==> src/rtl/ram_fifo_ctrl.sv <==
// Valid/ready FIFO built on a single-port RAM with registered write and
// combinational read, plus a one-word registered output stage.
module ram_fifo_ctrl #(
   parameter int AW    = 4,
   parameter int DW    = 4,
   parameter int DEPTH = 16
) (
   input  logic          clk,
   input  logic          rst_n,
   input  logic          wr_valid,
   input  logic [DW-1:0] wr_data,
   output logic          wr_ready,
   output logic          rd_valid,
   output logic [DW-1:0] rd_data,
   input  logic          rd_ready,
   output logic [AW:0]   count,
   output logic          full,
   output logic          empty,
   output logic          ram_enable,
   output logic [AW-1:0] ram_ab,
   output logic [DW-1:0] ram_dbi,
   input  logic [DW-1:0] ram_dbo
);

   localparam logic [AW:0] FULL_CNT = (AW+1)'(DEPTH);

   logic [AW-1:0] wr_ptr;
   logic [AW-1:0] rd_ptr;
   logic [AW:0]   ram_cnt;
   logic          last_grant;   // 0: fetch won the last conflict, 1: write did

   logic fetch_need;
   logic write_need;
   logic grant_write;
   logic grant_fetch;
   logic conflict;
   logic pop;

   // Handshakes: a word moves on a rising edge where valid && ready are both
   // high; ready never depends on the same-side valid, so no loops form.
   always_comb begin
      fetch_need  = (ram_cnt != '0) && (!rd_valid || rd_ready);
      write_need  = wr_valid && (ram_cnt != FULL_CNT);
      conflict    = fetch_need && write_need;
      grant_write = write_need && (!fetch_need || !last_grant);
      grant_fetch = fetch_need && (!write_need || last_grant);
      pop         = rd_valid && rd_ready;
      wr_ready    = (ram_cnt != FULL_CNT) && !(fetch_need && last_grant);
   end

   // Only a write drives the write pointer onto the shared address bus.
   always_comb begin
      ram_enable = grant_write;
      ram_ab     = grant_write ? wr_ptr : rd_ptr;
      ram_dbi    = wr_data;
   end

   always_comb begin
      count = ram_cnt + {{AW{1'b0}}, rd_valid};
      full  = (ram_cnt == FULL_CNT);
      empty = !rd_valid && (ram_cnt == '0);
   end

   always_ff @(posedge clk or negedge rst_n) begin
      if (!rst_n) begin
         wr_ptr     <= '0;
         rd_ptr     <= '0;
         ram_cnt    <= '0;
         last_grant <= 1'b0;
         rd_valid   <= 1'b0;
         rd_data    <= '0;
      end else begin
         if (grant_write) begin
            wr_ptr <= wr_ptr + 1'b1;
         end
         if (grant_fetch) begin
            rd_ptr   <= rd_ptr + 1'b1;
            rd_data  <= ram_dbo;
            rd_valid <= 1'b1;
         end else if (pop) begin
            rd_valid <= 1'b0;
         end
         case ({grant_write, grant_fetch})
            2'b10:   ram_cnt <= ram_cnt + 1'b1;
            2'b01:   ram_cnt <= ram_cnt - 1'b1;
            default: ram_cnt <= ram_cnt;
         endcase
         if (conflict) begin
            last_grant <= grant_write;
         end
      end
   end

endmodule

==> config.mk <==
export PLATFORM = asap7
export DESIGN_NAME = ram_fifo_ctrl
export DESIGN_NICKNAME = d
export VERILOG_FILES = /design/src/rtl/ram_fifo_ctrl.sv
export SDC_FILE = /design/constraint.sdc
export NUM_CORES = 1
export LEC_CHECK = 0
export BUFFER_PORTS_ARGS = -buffer_cell BUFx2_ASAP7_75t_R
export CAP_MARGIN = 5
export CELL_PAD_IN_SITES_DETAIL_PLACEMENT = 0
export CELL_PAD_IN_SITES_GLOBAL_PLACEMENT = 1
export CORE_MARGIN = 0.5
export CORE_UTILIZATION = 47
export CORNER = BC
export CTS_BUF_LIST = BUFx4_ASAP7_75t_R
export CTS_CLUSTER_DIAMETER = 10
export DETAILED_ROUTE_END_ITERATION = 7
export HOLD_SLACK_MARGIN = 10.0
export PLACE_DENSITY = 0.9
export SLEW_MARGIN = 10
export SYNTH_ARGS = -nofsm -noshare
export SYNTH_HDL_FRONTEND = slang
export SYNTH_SLANG_ARGS = --single-unit
export TNS_END_PERCENT = 1
==> constraint.sdc <==
# times in ps, capacitances in fF
create_clock -name clk -period 460 [get_ports clk]
set_input_delay 115 -clock clk [delete_from_list [all_inputs] [get_ports clk]]
set_output_delay 115 -clock clk [all_outputs]
set_load 1 [all_outputs]
==> results.py, run 1 <==
metrics = {
    "logic_synthesis": {
        "ys_seq_area_share_pct": 41.0,
        "synth_cell_type_count": 26,
        "synth_top_cell_by_area": "DFFASRHQNx1",
        "synth_top_area_share_pct": 41.0,
        "yosys-top-cells-count": "DFFASRHQNx1 (19), INVx1 (16), AND3x1 (11), AO21x1 (10), AOI21x1 (8)",
        "syn_area_sq_um": 17.6,
        "yosysMostFrequentCell": "DFFASRHQNx1",
        "yosys_warnings": 1,
        "synth.area.top_cells": "DFFASRHQNx1 (41%), XNOR2x2 (6.4%), XOR2x2 (6.4%)",
        "synth_area_per_cell_sq_um": 0.148,
        "synth_seq_cells": 19,
        "ys.flop_type": "DFFASRHQNx1",
        "synthArstFlopShare_pct": 100,
        "syn-instance-count": 119,
    },
    "critical_path": {
        "path_delay_family": "simple AND/OR/NAND/NOR gates",
        "start_kind": "input pin",
        "cp.arrival_ps": 236,
        "crit_chain": "BUFx2 -> NOR2x1 -> OR3x2 -> NAND2x2 -> AOI21x1 -> BUFx2",
        "critical_path_class": "in -> out",
        "crit_path_end_kind": "output port",
        "cp.required_ps": 345,
        "worst_path_max_delay_cell": "OR3x2",
        "path_buf_inv": 2,
        "cp_max_fo": 7,
        "path_common_cell": "BUFx2",
        "slowest_delay_ps": 39,
    },
    "sta": {
        "post-route-min-period_ps": 351,
        "skew_ps": 1.51,
        "fin_ws_ps": 109,
        "hold_slack_ps": 48.6,
        "rsz0062_at_grt": "false",
        "slew_violations": 0,
        "fmax_ghz": 2.85,
        "relSlewSlack_pct": 80.6,
        "worst_slew_pin_slew_ps": 62.1,
        "finalSetupViolCount": 0,
        "hold_viol_final": 0,
        "period_share_pct": 76.4,
        "setup_tns_ps": 0,
    },
    "cells_and_area": {
        "final_cells": 205,
        "final_util_pct": 59.7,
        "final_area_sq_um": 21.4,
        "antennaDiodeCount": 0,
        "area_growth_pct": 22.0,
        "fin_nets": 176,
        "final_layout_size_suffix_gt1_share_pct": 33.5,
    },
    "floorplanning": {
        "row_count": 22,
        "pin_count": 34,
        "die-area_sq_um": 50.6,
        "die_w_microns": 7.12,
        "core_region_area_sq_um": 35.9,
        "die_h_microns": 7.12,
        "start_util_pct": 48.9,
    },
    "grt": {
        "grt_use_total_pct": 8.04,
        "grt_pass1_vias": 1125,
        "gr-total-overflow": 0,
        "grt_pass1_wl_microns": 507,
        "grt_max_degree": 20,
    },
    "clocking": {
        "cts_setup_buffers": 0,
        "clk_latency_ps": 38,
        "ctsHoldBuffers": 0,
        "clockBufferDepth": 2,
        "cts_tree": "done",
        "postCtsResizedCells": 0,
        "root_buffer": "BUFx4",
        "clk_pin_slew_ps": 16,
        "clock_sinks": 19,
        "numCtsBuffers": 3,
        "cts_max_level": 1,
    },
    "detailed_routing": {
        "drt_wl_total_microns": 295,
        "wl_per_cell_microns": 1.44,
        "drt_first_pass_iters": 2,
        "vias": 1215,
        "postRouteAntennaNets": 0,
        "route.detailed.drc": 0,
        "vias_per_cell": 5.93,
        "drtIter0Drc": 21,
    },
    "pwr": {
        "p_total_mw": 0.459,
        "internal_power_mw": 0.279,
        "switching_share_pct": 39.1,
        "comb_power_share_pct": 56.8,
        "pwr-share-clk_pct": 8.7,
        "p_switching_mw": 0.179,
        "peakVddDrop_uv": 4480,
        "pwr_density_cell_mw_per_mm2": 21400,
        "power_leakage_nw": 11.0,
        "seq_power_share_pct": 34.5,
    },
    "place": {
        "dp_hpwl_microns": 243,
        "dp_worst_setup_slack_ps": 89.2,
        "dp.cells": 201,
        "gp_congestion": 0.510,
        "portBuffers": 25,
        "place_area_sq_um": 21.0,
    },
    "worst_hold_path": {
        "hold_path.class": "reg -> reg",
    },
    "run": {
        "maxCapViolCount": 0,
    },
    "status": {
        "status": "complete, no violations",
    },
}
[kinds of logic (layout without fill, tap and decap cells)]
family	after synthesis	after routing	share of synthesized area [%]
other	1	19	0.249
DFF	19	19	41.0
AOI/OAI and AO/OA	19	19	11.1
and+or+nand+nor	42	42	25.1
adders and majority gates	2	2	2.32
buffers and inverters	21	45	6.47
xor gates and xnor gates	15	15	13.8
[layout by cell type, fill, tap and decap left out, types with 2 or more instances in the layout]
| master | instances |
|---|---|
| OR5x1 | 3 |
| OR2x2 | 2 |
| DFFASRHQNx1 | 19 |
| AND3x1 | 11 |
| BUFx2 | 25 |
| XNOR2x2 | 7 |
| OR4x1 | 5 |
| XOR2x2 | 7 |
| OR3x1 | 3 |
| AND2x2 | 3 |
| AO21x1 | 10 |
| FAx1 | 2 |
| TIEHIx1 | 19 |
| AOI21x1 | 8 |
| INVx1 | 16 |
| BUFx4 | 4 |
| NOR2x1 | 4 |
| NAND2x1 | 4 |
| NAND2x2 | 2 |
[sequential cells by signal (all words and copies together), names as in the netlist]
signal and count:
rd_data 4, last_grant 1, rd_valid 1, rd_ptr 4
ram_cnt 5, wr_ptr 4
[path summary, 6_finish.rpt]
path | depth (start not counted) | slack, ps | end | startpoint
setup / recovery | 6 | 109 | ram_ab[1] | rd_ready
hold / removal | 2 | 49 | rd_data[2] | rd_data[2]
setup reg to reg | 11 | 131 | ram_cnt[3] | ram_cnt[3]
hold reg to reg | 2 | 49 | rd_data[2] | rd_data[2]
max in group asynchronous | 1 | 365 | rd_ptr[1] | rst_n
min in group asynchronous | 1 | 83 | rd_data[2] | rst_n
[worst min-delay path: cells and delay by family (launching register included)]
kind | cells | cell delay, ps
AOI/OAI and AO/OA | 1 | 16
buffers and inverters | 1 | 7
DFF | 1 | 39
[power by group through the flow]
| stage | clock [mW] | combinational (mW) | sequential, mW |
|---|---|---|---|
| after detailed placement | 0 | 0.260 | 0.160 |
| after global placement | 0 | 0.258 | 0.159 |
| after floorplan | 0 | 0.216 | 0.150 |
| after global routing | 0.0423 | 0.272 | 0.161 |
| after CTS | 0.0402 | 0.261 | 0.159 |
| final | 0.0398 | 0.261 | 0.158 |
[final cells by class]
cell class | instances | area, sq um
fill | 187 | 14.5
multi-input combinational | 78 | 9.20
sequential | 19 | 7.20
timing repair buffer | 25 | 1.82
tap | 44 | 1.28
tie | 19 | 0.831
inverter | 16 | 0.700
clock buffer | 4 | 0.408
[layer usage]
layer  vias to the layer above  wire, microns  global-route usage (%)
M1                         456              -                       -
M2                         673            111                    17.2
M3                          54            150                    16.4
M4                          30             18                    2.45
M5                           2             14                    3.14
M6                           0              0                   0.140
M7                           -              0                       0
Power figures use the tool's default switching activity.
==> run 2: changes to the inputs <==
- CORE_UTILIZATION: 47 -> 44
- PLACE_DENSITY: 0.9 -> 0.85
- clock period: 460 -> 330 ps (I/O delays scaled with it)
==> results.py, run 2 (synthesis gave the netlist of run 1 again) <==
metrics = {
    "critical_path": {
        "ff2ff_setup_slack_ps": 27,
        "cp.required_ps": 356,
        "start_kind": "flop",
        "path_buf_inv": 3,
        "critical_path_class": "reg -> reg",
        "cp_max_fo": 7,
        "path_delay_family": "simple AND/OR/NAND/NOR gates",
        "path_common_cell": "INVx1",
        "crit_chain": "AND5x2 -> NOR2x1 -> NAND2x2 -> INVx1 -> FAx1 -> INVx1 -> FAx1 -> INVx1 -> NAND2x1 -> AO21x1 -> AND4x1",
        "cp.arrival_ps": 328,
        "r2r_end": "ram_cnt[3]",
        "worst_path_max_delay_cell": "DFFASRHQNx1",
        "crit_path_end_kind": "flop",
        "r2r_cells": 11,
        "worst-path-stages": 11,
        "slowest_delay_ps": 57,
        "timing.rr.start": "ram_cnt[2]",
    },
    "clocking": {
        "clockBufferDepth": 2,
        "ctsHoldBuffers": 0,
        "clk_latency_ps": 38,
        "numCtsBuffers": 3,
        "cts_tree": "done",
        "clk_pin_slew_ps": 16,
        "cts_max_level": 1,
        "cts_setup_buffers": 0,
        "root_buffer": "BUFx4",
        "clock_sinks": 19,
        "postCtsResizedCells": 0,
    },
    "detailed_routing": {
        "drt_first_pass_iters": 2,
        "vias_per_cell": 5.76,
        "wl_per_cell_microns": 1.41,
        "drtIter0Drc": 33,
        "route.detailed.drc": 0,
        "vias": 1209,
        "postRouteAntennaNets": 0,
        "drt_wl_total_microns": 297,
    },
    "grt": {
        "grtUsagem2_pct": 17.0,
        "grt_pass1_wl_microns": 503,
        "use_m4_pct": 1.63,
        "grt_use_m3_pct": 15.5,
        "grt_use_total_pct": 7.65,
        "grt_pass1_vias": 1173,
        "grt_max_degree": 20,
        "grt.busiest_layer": "M2",
        "gr-total-overflow": 0,
    },
    "cells_and_area": {
        "fin_nets": 179,
        "mostFrequentLayoutCell": "BUFx2",
        "largest_reg_flops": 5,
        "final_layout_size_suffix_gt1_share_pct": 34.8,
        "final_cells": 210,
        "antennaDiodeCount": 0,
        "final_util_pct": 55.8,
        "area_growth_pct": 23.6,
        "mostFrequentLayoutCells": "BUFx2 (25), DFFASRHQNx1 (19), TIEHIx1 (19)",
        "fillers": 219,
        "largest-register": "ram_cnt",
    },
    "place": {
        "dp_hpwl_microns": 239,
        "portBuffers": 25,
        "gp_congestion": 0.494,
        "dp.cells": 206,
    },
    "worst_hold_path": {
        "min_path_cells": 2,
        "min_to": "rd_data[1]",
        "holdCritStartpoint": "rd_data[1]",
        "hold_path.class": "reg -> reg",
    },
    "sta": {
        "post-route-min-period_ps": 303,
        "skew_ps": 1.47,
        "finalSetupViolCount": 0,
        "worst_slew_pin_slew_ps": 62.4,
        "fmax_ghz": 3.31,
        "relSlewSlack_pct": 80.5,
        "hold_slack_ps": 48.2,
        "period_share_pct": 91.7,
        "setup_tns_ps": 0,
        "rsz0062_at_grt": "false",
        "hold_viol_final": 0,
        "slew_violations": 0,
    },
    "floorplanning": {
        "pin_count": 34,
        "row_count": 23,
        "core_region_area_sq_um": 38.9,
        "start_util_pct": 45.2,
        "die-area_sq_um": 53.6,
        "die_h_microns": 7.32,
        "die_w_microns": 7.32,
    },
    "status": {
        "status": "complete, no violations",
    },
    "pwr": {
        "p_total_mw": 0.642,
        "pwr_density_cell_mw_per_mm2": 29500,
        "power_leakage_nw": 11.2,
        "peakVddDrop_uv": 5960,
    },
    "run": {
        "maxCapViolCount": 0,
    },
}
==> run 2: cell types whose count changed in the layout (fill, tap and decap cells not counted) <==
cell,change
BUFx3,+3
BUFx4,-1
INVx2,+1
==> run 2: how the worst max path moves through the flow <==
stage | from | to | slack, ps
global placement | wr_valid | ram_cnt[3] | 28
CTS | ram_cnt[4] | ram_ab[0] | 29
global route | ram_cnt[2] | ram_cnt[3] | 17
finish | ram_cnt[2] | ram_cnt[3] | 27
floorplan | rd_ready | ram_cnt[3] | 24
detailed placement | wr_valid | ram_cnt[3] | 22
==> run 2: report_power, final <==
part           internal, mW  leakage [nW]  switching (mW)  total [mW]
Sequential            0.160          2.26          0.0562       0.216
Combinational         0.207          8.63           0.168       0.374
Clock                0.0229         0.261          0.0280      0.0508
Total                 0.390          11.2           0.252       0.642
==> run 2: worst register-to-register path, stage by stage (launching register included) <==
cell	delay, ps
DFFASRHQNx1	57
AND5x2	42
NOR2x1	29
NAND2x2	18
INVx1	16
FAx1	24
INVx1	15
FAx1	28
INVx1	16
NAND2x1	10
AO21x1	12
AND4x1	22
==> run 2: cell type report <==
class | count | area, sq um | area share [%]
Clock buffer | 3 | 0.306 | 1.41
Clock inverter | 1 | 0.0583 | 0.268
Inverter | 16 | 0.700 | 3.22
Multi-Input combinational cell | 78 | 9.20 | 42.3
Sequential cell | 19 | 7.20 | 33.2
Tap cell | 46 | 1.34 | 6.17
Tie cell | 19 | 0.831 | 3.83
Timing Repair Buffer | 28 | 2.08 | 9.60
==> run 2: metrics by stage <==
stage                     setup WS (ps)  instance area (sq um)
after floorplan                    23.6                   18.4
after global placement             28.2                   21.4
after detailed placement           21.9                   21.4
after CTS                          29.5                   21.7
after global routing               16.7                   21.7
final                              27.5                   21.7
==> run 2: layer usage <==
metal	routed length (microns)	part of all wire, %
M7	0	0
M6	0	0
M5	13	4.4
M4	18	6.1
M3	148	50
M2	115	39
==> run 3: changes to the inputs <==
- CORE_ASPECT_RATIO: default -> 1.4
- CORE_UTILIZATION: 44 -> 40
- PLACE_DENSITY: 0.85 -> 0.79
==> results.py, run 3 (synthesis gave the netlist of run 1 again) <==
metrics = {
    "critical_path": {
        "cp.required_ps": 248,
        "worst_path_max_delay_cell": "DFFASRHQNx1",
        "critical_path_class": "reg -> out",
        "crit_chain": "AND5x2 -> OR3x2 -> NAND2x2 -> AOI21x1 -> BUFx2",
        "cp_max_fo": 7,
        "slowest_delay_ps": 57,
        "crit_path_end_kind": "output port",
        "cp.arrival_ps": 217,
        "start_kind": "flop",
    },
    "pwr": {
        "peakVddDrop_uv": 9440,
        "comb_power_share_pct": 58.4,
        "pwr-share-clk_pct": 8.4,
        "p_switching_mw": 0.250,
        "power_leakage_nw": 11.3,
        "switching_share_pct": 38.6,
        "pwr_density_cell_mw_per_mm2": 29200,
        "seq_power_share_pct": 33.2,
        "p_total_mw": 0.647,
        "internal_power_mw": 0.397,
    },
    "status": {
        "status": "complete, no violations",
    },
    "clocking": {
        "numCtsBuffers": 3,
        "ctsHoldBuffers": 0,
        "clk_pin_slew_ps": 16,
        "clk_latency_ps": 38,
        "cts_setup_buffers": 0,
        "root_buffer": "BUFx4",
        "postCtsResizedCells": 0,
        "clock_sinks": 19,
        "cts_tree": "done",
        "cts_max_level": 1,
        "clockBufferDepth": 2,
    },
    "grt": {
        "grtUsagem2_pct": 15.1,
        "grt.busiest_layer": "M2",
        "use_m4_pct": 1.33,
        "gr-total-overflow": 0,
        "grt_pass1_vias": 1217,
        "grt_max_degree": 20,
        "grt_use_total_pct": 6.95,
        "grt_pass1_wl_microns": 515,
        "grt_use_m3_pct": 14.5,
    },
    "cells_and_area": {
        "multi_input_area_sq_um": 9.20,
        "seq_area_sq_um": 7.20,
        "fin_nets": 180,
        "antennaDiodeCount": 0,
        "largest-register": "ram_cnt",
        "mostFrequentLayoutCell": "BUFx2",
        "final_area_sq_um": 22.1,
        "mostFrequentLayoutCells": "BUFx2 (25), DFFASRHQNx1 (19), TIEHIx1 (19)",
        "fillers": 243,
        "final_layout_size_suffix_gt1_share_pct": 35.2,
        "largest_reg_flops": 5,
        "final_util_pct": 52.7,
        "area_growth_pct": 26.0,
    },
    "place": {
        "gp_congestion": 0.501,
        "place_area_sq_um": 21.7,
        "portBuffers": 25,
        "dp_hpwl_microns": 246,
    },
    "sta": {
        "post-route-min-period_ps": 300,
        "period_share_pct": 90.9,
        "skew_ps": 1.55,
        "hold_viol_final": 0,
        "slew_violations": 0,
        "worst_slew_pin_slew_ps": 60.9,
        "rsz0062_at_grt": "false",
        "relSlewSlack_pct": 81.0,
        "finalSetupViolCount": 0,
        "fmax_ghz": 3.34,
        "hold_slack_ps": 49.2,
        "setup_tns_ps": 0,
    },
    "floorplanning": {
        "die_w_microns": 6.60,
        "row_count": 28,
        "pin_count": 34,
        "core_region_area_sq_um": 42.0,
        "start_util_pct": 41.8,
        "die_h_microns": 8.84,
        "die-area_sq_um": 58.4,
    },
    "detailed_routing": {
        "vias_per_cell": 5.47,
        "drt_wl_total_microns": 297,
        "vias": 1209,
        "postRouteAntennaNets": 0,
        "route.detailed.drc": 0,
        "drtIter0Drc": 31,
        "drt_first_pass_iters": 2,
        "wl_per_cell_microns": 1.34,
    },
    "worst_hold_path": {
        "hold_path.class": "reg -> reg",
    },
    "run": {
        "maxCapViolCount": 0,
    },
}
==> run 3: cell types whose count changed in the layout (fill, tap and decap cells not counted) <==
cell	delta
BUFx4	+1
BUFx3	+1
INVx2	-1
==> run 3: routing by layer <==
layer	wire length, microns	share of wire [%]
M4	21	7.1
M5	11	3.7
M7	0	0
M6	0	0
M2	101	34
M3	161	54
==> run 3: area by class of cell <==
type	count	area share, %
clock buffer	4	1.84
inverter	16	3.16
multi-input combinational	78	41.5
sequential	19	32.5
tap	56	7.37
tie	19	3.75
timing repair buffer	29	9.81
==> run 3: path summary, 6_finish.rpt <==
| path | from | endpoint | slack (ps) | cells after the start |
|---|---|---|---|---|
| min | rd_data[2] | rd_data[2] | 49 | 2 |
| max in group asynchronous | rst_n | ram_cnt[4] | 267 | 1 |
| min in group asynchronous | rst_n | rd_data[2] | 51 | 1 |
| max | ram_cnt[2] | ram_ab[2] | 30 | 5 |
| max reg2reg | ram_cnt[0] | ram_cnt[3] | 31 | 11 |
| min reg2reg | rd_data[2] | rd_data[2] | 49 | 2 |
==> run 3: power by group through the flow <==
stage          clock network (mW)  logic (mW)  registers [mW]
6_report                   0.0544       0.377           0.215
5_1_grt                    0.0581       0.395           0.219
4_1_cts                    0.0556       0.378           0.216
3_5_place_dp                    0       0.377           0.218
3_3_place_gp                    0       0.373           0.217
2_1_floorplan                   0       0.301           0.209
==> run 3: per-stage QoR <==
step,instances,setup slack [ps]
CTS,221,30.9
floorplan,137,23.6
detailed placement,217,25.2
global placement,217,29.7
finish,221,30.2
global route,221,19.7
==> run 3: critical path: cells and delay by family, from the launching register on <==
kind / cells / cell delay (ps)
flip-flops: 1 / 57
AO/OA/AOI/OAI: 1 / 10
AND/OR/NAND/NOR: 3 / 93
buffers and inverters: 1 / 16
